<file path="src/rtl/dmem_arb_pkg.sv">
// Shared definitions for the data-RAM arbiter.
//   owner_e          : which master the one-cycle-late response belongs to
//   DMEM_NUM_MASTERS : number of requesters in front of the RAM
//   DMEM_WAIT_W      : width of the master-1 starvation counter
package dmem_arb_pkg;

  localparam int DMEM_NUM_MASTERS = 2;
  localparam int DMEM_WAIT_W      = 4;

  typedef enum logic [1:0] {
    OWN_NONE = 2'd0,
    OWN_M0   = 2'd1,
    OWN_M1   = 2'd2
  } owner_e;

endpackage

</file>
<file path="src/rtl/dmem_arb_sel.sv">
// Arbitration decision for the data-RAM arbiter (purely combinational).
// Build option: DMEM_ARB_RR_EN selects round-robin; otherwise fixed priority
// (M0 wins) with a starvation guard that forces M1 through after MAX_WAIT
// consecutive denied cycles.
// Ports:
//   req_i    : request vector, bit x = master x
//   rr_i     : round-robin pointer (0 = M0 preferred on contention)
//   wait_i   : consecutive denied cycles seen by master 1
//   gnt_o    : one-hot (or zero) grant vector
//   rr_d_o   : next round-robin pointer
//   wait_d_o : next starvation counter value
module dmem_arb_sel
  import dmem_arb_pkg::*;
#(
  parameter int MAX_WAIT = 4
) (
  input  logic [DMEM_NUM_MASTERS-1:0] req_i,
  input  logic                        rr_i,
  input  logic [DMEM_WAIT_W-1:0]      wait_i,
  output logic [DMEM_NUM_MASTERS-1:0] gnt_o,
  output logic                        rr_d_o,
  output logic [DMEM_WAIT_W-1:0]      wait_d_o
);

`ifdef DMEM_ARB_RR_EN
  // Counter and its limit have no role in round-robin mode.
  logic                   unused_wait;
  logic [DMEM_WAIT_W-1:0] unused_limit;
  assign unused_wait  = ^wait_i;
  assign unused_limit = DMEM_WAIT_W'(MAX_WAIT);

  always_comb begin
    gnt_o    = '0;
    rr_d_o   = rr_i;
    wait_d_o = '0;
    if (req_i == 2'b11) begin
      gnt_o  = rr_i ? 2'b10 : 2'b01;
      // Pointer moves to the loser so it wins the next contended cycle.
      rr_d_o = ~rr_i;
    end else begin
      gnt_o = req_i;
    end
  end
`else
  localparam logic [DMEM_WAIT_W-1:0] WaitLimit = DMEM_WAIT_W'(MAX_WAIT);

  logic starved;
  assign starved = (wait_i >= WaitLimit);

  always_comb begin
    gnt_o    = '0;
    rr_d_o   = rr_i;
    wait_d_o = '0;
    if (req_i[1] && (!req_i[0] || starved)) begin
      gnt_o = 2'b10;
    end else if (req_i[0]) begin
      gnt_o = 2'b01;
    end
    // Count only while M1 is asking and losing; any M1 grant or a dropped
    // request restarts the count.
    if (req_i[1] && !gnt_o[1]) begin
      wait_d_o = wait_i + 1'b1;
    end
  end
`endif

endmodule

</file>
<file path="src/rtl/dmem_arbiter.sv">
// Two-master arbiter in front of the single-port data RAM.
// Master 0 is the core load/store unit, master 1 the debug/preload/DMA port.
// One request is granted per cycle (combinationally); the loser sees gnt low
// and must hold its request. The response (rvalid + rdata) is routed to the
// master that owned the RAM in the previous cycle.
// Build option: DMEM_ARB_RR_EN (defined = round-robin, undefined = fixed
// priority with starvation guard on master 1).
// Ports:
//   clk, rst                 : clock, async active-high reset
//   mX_req/we/be/addr/wdata  : master X request (byte address)
//   mX_gnt                   : master X accepted this cycle
//   mX_rvalid/rdata          : master X response, one cycle after grant
//   mem_req/we/be/addr/wdata : RAM request (word address)
//   mem_rdata                : RAM read data, one cycle after mem_req
module dmem_arbiter
  import dmem_arb_pkg::*;
#(
  parameter int ADDR_W   = 12,
  parameter int DATA_W   = 32,
  parameter int MAX_WAIT = 4
) (
  input  logic                clk,
  input  logic                rst,

  input  logic                m0_req,
  input  logic                m0_we,
  input  logic [DATA_W/8-1:0] m0_be,
  input  logic [31:0]         m0_addr,
  input  logic [DATA_W-1:0]   m0_wdata,
  output logic                m0_gnt,
  output logic                m0_rvalid,
  output logic [DATA_W-1:0]   m0_rdata,

  input  logic                m1_req,
  input  logic                m1_we,
  input  logic [DATA_W/8-1:0] m1_be,
  input  logic [31:0]         m1_addr,
  input  logic [DATA_W-1:0]   m1_wdata,
  output logic                m1_gnt,
  output logic                m1_rvalid,
  output logic [DATA_W-1:0]   m1_rdata,

  output logic                mem_req,
  output logic                mem_we,
  output logic [DATA_W/8-1:0] mem_be,
  output logic [ADDR_W-1:0]   mem_addr,
  output logic [DATA_W-1:0]   mem_wdata,
  input  logic [DATA_W-1:0]   mem_rdata
);

  logic [DMEM_NUM_MASTERS-1:0] req_v;
  logic [DMEM_NUM_MASTERS-1:0] gnt;
  logic                        rr_q, rr_d;
  logic [DMEM_WAIT_W-1:0]      wait_q, wait_d;
  owner_e                      owner_q, owner_d;

  // Byte-offset bits and bits above the RAM size are don't-care (aliasing).
  logic unused_addr;
  assign unused_addr = ^{m0_addr[1:0], m0_addr[31:ADDR_W+2],
                         m1_addr[1:0], m1_addr[31:ADDR_W+2]};

  // Grants are suppressed for as long as reset is held.
  assign req_v = rst ? '0 : {m1_req, m0_req};

  dmem_arb_sel #(
    .MAX_WAIT (MAX_WAIT)
  ) u_sel (
    .req_i    (req_v),
    .rr_i     (rr_q),
    .wait_i   (wait_q),
    .gnt_o    (gnt),
    .rr_d_o   (rr_d),
    .wait_d_o (wait_d)
  );

  assign m0_gnt  = gnt[0];
  assign m1_gnt  = gnt[1];
  assign mem_req = |gnt;

  always_comb begin
    mem_we    = 1'b0;
    mem_be    = '0;
    mem_addr  = '0;
    mem_wdata = '0;
    owner_d   = OWN_NONE;
    if (gnt[1]) begin
      mem_we    = m1_we;
      mem_be    = m1_be;
      mem_addr  = m1_addr[ADDR_W+1:2];
      mem_wdata = m1_wdata;
      owner_d   = OWN_M1;
    end else if (gnt[0]) begin
      mem_we    = m0_we;
      mem_be    = m0_be;
      mem_addr  = m0_addr[ADDR_W+1:2];
      mem_wdata = m0_wdata;
      owner_d   = OWN_M0;
    end
  end

  always_ff @(posedge clk or posedge rst) begin
    if (rst) begin
      owner_q <= OWN_NONE;
      rr_q    <= 1'b0;
      wait_q  <= '0;
    end else begin
      owner_q <= owner_d;
      rr_q    <= rr_d;
      wait_q  <= wait_d;
    end
  end

  assign m0_rvalid = (owner_q == OWN_M0);
  assign m1_rvalid = (owner_q == OWN_M1);
  assign m0_rdata  = m0_rvalid ? mem_rdata : '0;
  assign m1_rdata  = m1_rvalid ? mem_rdata : '0;

endmodule

</file>
<file path="config.mk">
export PLATFORM = ihp-sg13g2
export DESIGN_NAME = dmem_arbiter
export DESIGN_NICKNAME = d
export VERILOG_FILES = /design/src/rtl/dmem_arb_pkg.sv /design/src/rtl/dmem_arb_sel.sv /design/src/rtl/dmem_arbiter.sv
export SDC_FILE = /design/constraint.sdc
export NUM_CORES = 1
export LEC_CHECK = 0
export BUFFER_PORTS_ARGS = -buffer_cell sg13g2_buf_4
export CAP_MARGIN = 20
export CORE_MARGIN = 20
export CORE_UTILIZATION = 30
export CTS_BUF_LIST = sg13g2_buf_4
export CTS_CLUSTER_DIAMETER = 60
export DETAILED_ROUTE_END_ITERATION = 8
export PLACE_DENSITY_LB_ADDON = 0.08
export SYNTH_ARGS = -nofsm -noshare
export SYNTH_HDL_FRONTEND = slang
export SYNTH_SLANG_ARGS = --single-unit
</file>
<file path="constraint.sdc">
create_clock -name clk -period 2.39 [get_ports clk]
set_input_delay 0.478 -clock clk [delete_from_list [all_inputs] [get_ports clk]]
set_output_delay 0.478 -clock clk [all_outputs]
set_load 0.01 [all_outputs]
</file>
==> results of run 1 <==
-- path summary, 6_finish.rpt --
path | from | to | depth (start not counted)
setup / recovery | m1_req | mem_wdata[10] | 7
hold / removal | wait_q[1] | wait_q[2] | 2
setup reg to reg | wait_q[2] | owner_q[1] | 3
hold reg to reg | wait_q[1] | wait_q[2] | 2
max in group asynchronous | rst | wait_q[1] | 2
min in group asynchronous | rst | owner_q[1] | 2
-- report_power, final --
group / internal [mW] / switching, mW
Sequential: 0.116 / 0.000837
Combinational: 0.213 / 0.131
Clock: 0.0469 / 0.0209
-- Yosys cell counts (all sizes together) --
cell type  count
a21oi         50
and2          64
buf           37
nor2b          3
dfrbpq         5
inv            3
nand3         98
nor4           3
and3           1
xnor2          1
nand2b         1
nand2          3
-- sequential cells by signal, summed over array words and instances (netlist names) --
signal   flops
owner_q      2
wait_q       3
-- critical path, delay by kind of cell --
family	cells	cell delay [ns]
AO/OA/AOI/OAI	1	0.11
AND/OR/NAND/NOR	1	0.11
buffers and inverters	5	0.67
-- per-layer routing --
layer | share of wire [%] | vias up
Metal4 | 0.82 | 2
Metal3 | 45 | 24
Metal2 | 54 | 1232
Metal1 | - | 1457
Metal5 | 0.013 | -
-- through the flow --
stage / setup slack (ns) / cell area [µm²]
floorplan: 0.973 / 2960
global placement: 0.559 / 6290
detailed placement: 0.539 / 6290
CTS: 0.536 / 6340
global route: 0.456 / 6340
finish: 0.544 / 6340
-- cells by family (layout without fill, tap and decap cells) --
kind of cell / Yosys count / count (layout) / synth area share (%)
AO/OA/AOI/OAI: 50 / 50 / 15.3
XOR/XNOR: 1 / 1 / 0.490
buffers and inverters: 40 / 303 / 22.2
flip-flops: 5 / 5 / 8.26
AND/OR/NAND/NOR: 173 / 173 / 53.7
-- cell type report --
type / count / share of cell area (%)
inverters: 3 / 0.257
clock buffers: 3 / 0.686
flip-flops and latches: 5 / 3.86
repair buffers: 296 / 62.6
clock inverters: 1 / 0.0858
multi-input cells: 224 / 32.5
==> summary.md, run 1 <==
| Metric | Value |
|---|---|
| Outcome | `complete, no violations` |
| Commonest non-fill, non-tap cell in the layout | `buf_4` |
| Final Critical Period | `1.85 ns` |
| Worst-path maximum fanout | `8` |
| Pins over their fanout limit | `0` |
| Yosys top cell by area | `nand3_1` |
| Crit path max-delay cell type | `buf_1` |
| Ports | `about 290` |
| Dpl cells | `about 530` |
| Fmax | `542 MHz` |
| First-pass detailed-route iteration total | `4` |
| Number of max-cap violations | `0` |
| Total GRT Usage | `between 10% and 20%` |
| Die Wd | `between 100 and 150 µm` |
| Global-route Metal4 utilization | `0%` |
| Critical path, cell by cell | `buf_4 > buf_2 > buf_1 > buf_1 > nand3_1 > a21oi_1 > buf_4` |
| H-tree Lvls | `1` |
| Worst setup SP type | `input port` |
| Congestion Overflow GR | `0` |
| Total power | `approximately 0.53 mW` |
| P_leak | `between 200 and 300 nW` |
| Total Nets Final | `between 700 and 800` |
| Worst path arrival time | `around 1.4 ns` |
| Clock Tree Root | `buf_4` |
| Final slew viol count | `0` |
| Initial Util | `a little under a third` |
| R2R setup slack | `around 1.6 ns` |
| Clock-pin slew on the worst setup and hold paths | `roughly 0.03 ns` |
| Metal3 WL | `approximately 6900 µm` |
| Initial antenna violation count | `0` |
| Min Hold Slack | `between 0.2 and 0.3 ns` |
| Antenna violation net count after detailed routing | `0` |
| Fin cells | `532` |
| Critical path endpoint category | `primary output` |
| Fin util | `roughly two thirds` |
| WP data required | `1.91 ns` |
| Synthesized instance count | `approximately 270` |
| Clk Latency, worst-skew pair | `around 0.16 ns` |
| # clock sinks | `5` |
| CTS tree | `built` |
| Postcts setup bufs | `0` |
| Synth warnings | `1` |
| Largest net degree at the start of global routing | `9` |
| WL Metal2 | `between 8000 and 9000 µm` |
| Commonest cells after routing, fill and taps aside | `254 x buf_4, 98 x nand3_1, 64 x and2_1, 50 x a21oi_1, 44 x buf_1` |
| DR WL/cell | `about 29 µm` |
| Total Wirelength | `15,400 µm` |
| DR vias/cell | `5.10` |
| Register area | `245 µm²` |
| Synth top area share | `between 20 and 30%` |
| Die area | `~19,000 µm²` |
| Synth Cell Area | `about 3000 µm²` |
| Placer Congestion | `~0.63` |
| Hold Vio Cnt, Final | `0` |
| Unique cell type count in the Yosys netlist | `18` |
| Global routing usage on Metal2 | `26.5%` |
| Final-report setup violation count | `0` |
| Worst vdd ir | `between 0.5 and 0.6 mV` |
| Fin crit share | `between 70 and 80%` |
| # DRC | `0` |
| Fillers | `~540` |
| Clk_skew | `around 0.00018 ns` |
| Area of the core | `slightly above 9000 µm²` |
| Yosys reg bits | `5` |
| Vias post-DR | `roughly 2,700` |
| Gr busiest metal | `Metal2` |
| Diodes inserted | `0` |
| CTS Hold Bufs | `0` |
| Worst slew pin tran | `between 0.15 and 0.2 ns` |
| Power Dens Cells | `approximately 83 nW/µm²` |
| Post-CTS resize count | `0` |
| Share of cells above drive strength 1 | `between 40% and 50%` |
| First-pass GRT wire length | `about 22,000 µm` |
| Die Height | `~140 µm` |
| Iteration-0 DRC Markers | `~130` |
| TritonCTS buffer count | `3` |
| Sequential share of the synthesized area | `a little over 8%` |
| Vias in the first global route | `roughly 2,800` |
| Metal4 wire length | `approximately 130 µm` |
| Area of the multi-input gates | `2060 µm²` |
| Slew margin rel. | `92.9%` |
| Clock Path Buffers | `2` |
| Crit Path Class | `input port to primary output` |
| Crit-path max cell delay | `~0.18 ns` |
| Row cnt | `25` |
| Hpwl dp | `~14,000 µm` |
| Routing usage on Metal3 | `16.5%` |
| Top post-synthesis cells by area | `nand3_1 30%, and2_1 20%, a21oi_1 15%` |
| Layout area overhead | `114%` |
| RSZ-0062 raised after global routing | `no` |
| Min-Delay Path Class | `flop to flop` |
| Setup TNS | `0 ns` |
| Syn Area/Cell | `11.0 µm²` |
| Synth Net Count | `about 440` |
| Port buffer count | `approximately 250` |
| TAP cells | `0` |
No activity file was read; power rests on OpenSTA's default activity.
==> run 2, diff against run 1 <==
==> constraint.sdc (replaced) <==
create_clock -name clk -period 1.7 [get_ports clk]
set_input_delay 0.34 -clock clk [delete_from_list [all_inputs] [get_ports clk]]
set_output_delay 0.34 -clock clk [all_outputs]
set_load 0.01 [all_outputs]
==> summary.md, run 2 (synthesis results as in run 1) <==
| Metric | Value |
|---|---|
| Outcome | `complete, no violations (unchanged)` |
| Fillers | `513 (was 537)` |
| Flop pwr share | `21.7% (was 22.1%)` |
| Hpwl dp | `14,300 µm (was 14,100 µm)` |
| Hold Vio Cnt, Final | `0 (unchanged)` |
| Diodes inserted | `0 (unchanged)` |
| Internal | `0.532 mW (was 0.375 mW)` |
| Crit-path max cell delay | `0.17 ns (was 0.18 ns)` |
| Total GRT Usage | `10.7% (was 10.4%)` |
| Layout area overhead | `118% (was 114%)` |
| Worst slew pin tran | `0.275 ns (was 0.177 ns)` |
| Total Wirelength | `15,600 µm (was 15,400 µm)` |
| Congestion Overflow GR | `0 (unchanged)` |
| TritonCTS buffer count | `3 (unchanged)` |
| Ports | `292 (unchanged)` |
| Pre-CTS setup slack | `0.172 ns (was 0.539 ns)` |
| Die Height | `139 µm (unchanged)` |
| Critical path, cell by cell | `buf_4 > buf_2 > buf_2 > buf_1 > buf_1 > nand3_1 > a21oi_1 > buf_4 (was buf_4 > buf_2 > buf_1 > buf_1 > nand3_1 > a21oi_1 > buf_4)` |
| Initial Util | `31.7% (unchanged)` |
| Number of max-cap violations | `0 (unchanged)` |
| Initial antenna violation count | `0 (unchanged)` |
| Min-Delay Path Class | `flop to flop (unchanged)` |
| DR WL/cell | `28.9 µm (was 29.0 µm)` |
| Largest net degree at the start of global routing | `9 (unchanged)` |
| Final Critical Period | `roughly 1.6 ns` |
| Worst-path maximum fanout | `8 (unchanged)` |
| DP Area | `6400 µm² (was 6290 µm²)` |
| Port buffer count | `251 (unchanged)` |
| Crit path max-delay family | `buffers and inverters (unchanged)` |
| Switching share of power | `29.4% (was 29.0%)` |
| Die Wd | `139 µm (unchanged)` |
| Crit path buf inv count | `6 (was 5)` |
| Max reg flops | `3 (unchanged)` |
| Fin crit share | `a little over 90%` |
| Clock-pin slew on the worst setup and hold paths | `0.03 ns (about the same)` |
| Commonest cells after routing, fill and taps aside | `254 x buf_4, 98 x nand3_1, 64 x and2_1, 50 x a21oi_1, 44 x buf_1 (unchanged)` |
| Slew margin rel. | `89.0% (was 92.9%)` |
| Postcts setup bufs | `0 (unchanged)` |
| Fin area | `6450 µm² (was 6340 µm²)` |
| Crit path max-delay cell type | `buf_1 (unchanged)` |
| Share of cells above drive strength 1 | `49.4% (was 48.5%)` |
| Final setup margin | `0.147 ns (was 0.544 ns)` |
| Iteration-0 DRC Markers | `136 (was 129)` |
| Min Hold Slack | `0.288 ns (was 0.287 ns)` |
| Final slew viol count | `0 (unchanged)` |
| First-pass GRT wire length | `22,800 µm (was 22,200 µm)` |
| Placer Congestion | `0.626 (was 0.632)` |
| Critical path endpoint category | `primary output (unchanged)` |
| # clock sinks | `5 (unchanged)` |
| Pins over their fanout limit | `0 (unchanged)` |
| P_leak | `251 nW (about the same)` |
| DR vias/cell | `5.17 (was 5.10)` |
| Fmax | `around 640 MHz` |
| Crit Path Class | `input port to primary output (unchanged)` |
| Switching power | `0.221 mW (was 0.153 mW)` |
| RSZ-0062 raised after global routing | `no (unchanged)` |
| CTS Hold Bufs | `0 (unchanged)` |
| TAP cells | `0 (unchanged)` |
| Worst path arrival time | `1.21 ns (was 1.37 ns)` |
| Clock Tree Root | `buf_4 (unchanged)` |
| # DRC | `0 (unchanged)` |
| Largest Register | `wait_q (unchanged)` |
| Largest regs | `wait_q (3), owner_q (2) (unchanged)` |
| Clock Path Buffers | `2 (unchanged)` |
| Antenna violation net count after detailed routing | `0 (unchanged)` |
| Worst vdd ir | `0.984 mV (was 0.575 mV)` |
| Setup TNS | `0 ns (unchanged)` |
| Vias post-DR | `2,802 (was 2,715)` |
| CTS tree | `built (unchanged)` |
| Vias in the first global route | `2,905 (was 2,786)` |
| Combinational group share of total power | `65.3% (was 65.1%)` |
| WP data required | `1.36 ns (was 1.91 ns)` |
| Power share of the clock group | `13.0% (was 12.8%)` |
| Worst setup SP type | `input port (unchanged)` |
| Die area | `19,400 µm² (unchanged)` |
| Clk_skew | `0.00140 ns (was 0.000182 ns)` |
| Area of the core | `9340 µm² (unchanged)` |
| Total Nets Final | `717 (was 707)` |
| Row cnt | `25 (unchanged)` |
| Final-report setup violation count | `0 (unchanged)` |
| Power Dens Cells | `117 nW/µm² (was 83.3 nW/µm²)` |
| Post-CTS resize count | `0 (unchanged)` |
| Clk Latency, worst-skew pair | `0.16 ns (about the same)` |
| H-tree Lvls | `1 (unchanged)` |
| Commonest non-fill, non-tap cell in the layout | `buf_4 (unchanged)` |
| First-pass detailed-route iteration total | `4 (unchanged)` |
-- run 2: cell types whose count changed in the layout (fill, tap and decap cells not counted) --
cell,change
buf_2,+9
buf_8,+1
-- run 2: worst paths after layout --
| path | startpoint | endpoint | slack, ns | depth (start not counted) |
|---|---|---|---|---|
| worst max-delay path | m1_req | mem_wdata[23] | 0.15 | 8 |
| worst min register to register | wait_q[1] | wait_q[2] | 0.29 | 2 |
| worst max register to register | wait_q[2] | owner_q[1] | 0.95 | 3 |
| max in group asynchronous | rst | owner_q[0] | 1.14 | 2 |
| min in group asynchronous | rst | wait_q[1] | 0.54 | 2 |
| worst min-delay path | wait_q[1] | wait_q[2] | 0.29 | 2 |
-- run 2: power by group through the flow --
stage          registers, mW  clock network (mW)  logic, mW
2_1_floorplan          0.165                   0      0.180
6_report               0.164              0.0976      0.492
4_1_cts                0.164              0.0996      0.495
3_3_place_gp           0.165                   0      0.483
5_1_grt                0.164               0.106      0.528
3_5_place_dp           0.165                   0      0.493
-- run 2: worst register-to-register path: stages (launching register included) --
cell      delay, ns
dfrbpq_1       0.21
nand2b_2       0.14
buf_2          0.12
and3_1         0.15
-- run 2: final cells by class --
cell class | instances | area, µm² | share of cell area, %
timing repair buffer | 306 | 4080 | 63.2
multi-input combinational | 224 | 2060 | 32.0
sequential | 5 | 245 | 3.80
clock buffer | 3 | 43.5 | 0.675
inverter | 3 | 16.3 | 0.253
clock inverter | 1 | 5.44 | 0.0844
-- run 2: metal layers --
layer / GRT usage [%] / wire, µm / up-vias
Metal5: 0 / 0 / -
Metal1: - / - / 1481
Metal4: 0.480 / 293 / 0
Metal2: 27.2 / 8420 / 1275
Metal3: 16.4 / 6930 / 46
-- run 2: per-stage QoR --
step | utilization [%] | total power, mW | cells
3_3_place_gp | 68.3 | 0.649 | 536
4_1_cts | 69.0 | 0.759 | 542
2_1_floorplan | - | 0.345 | 269
5_1_grt | 69.0 | 0.798 | 542
6_report | 69.0 | 0.753 | 542
3_5_place_dp | 68.5 | 0.659 | 538
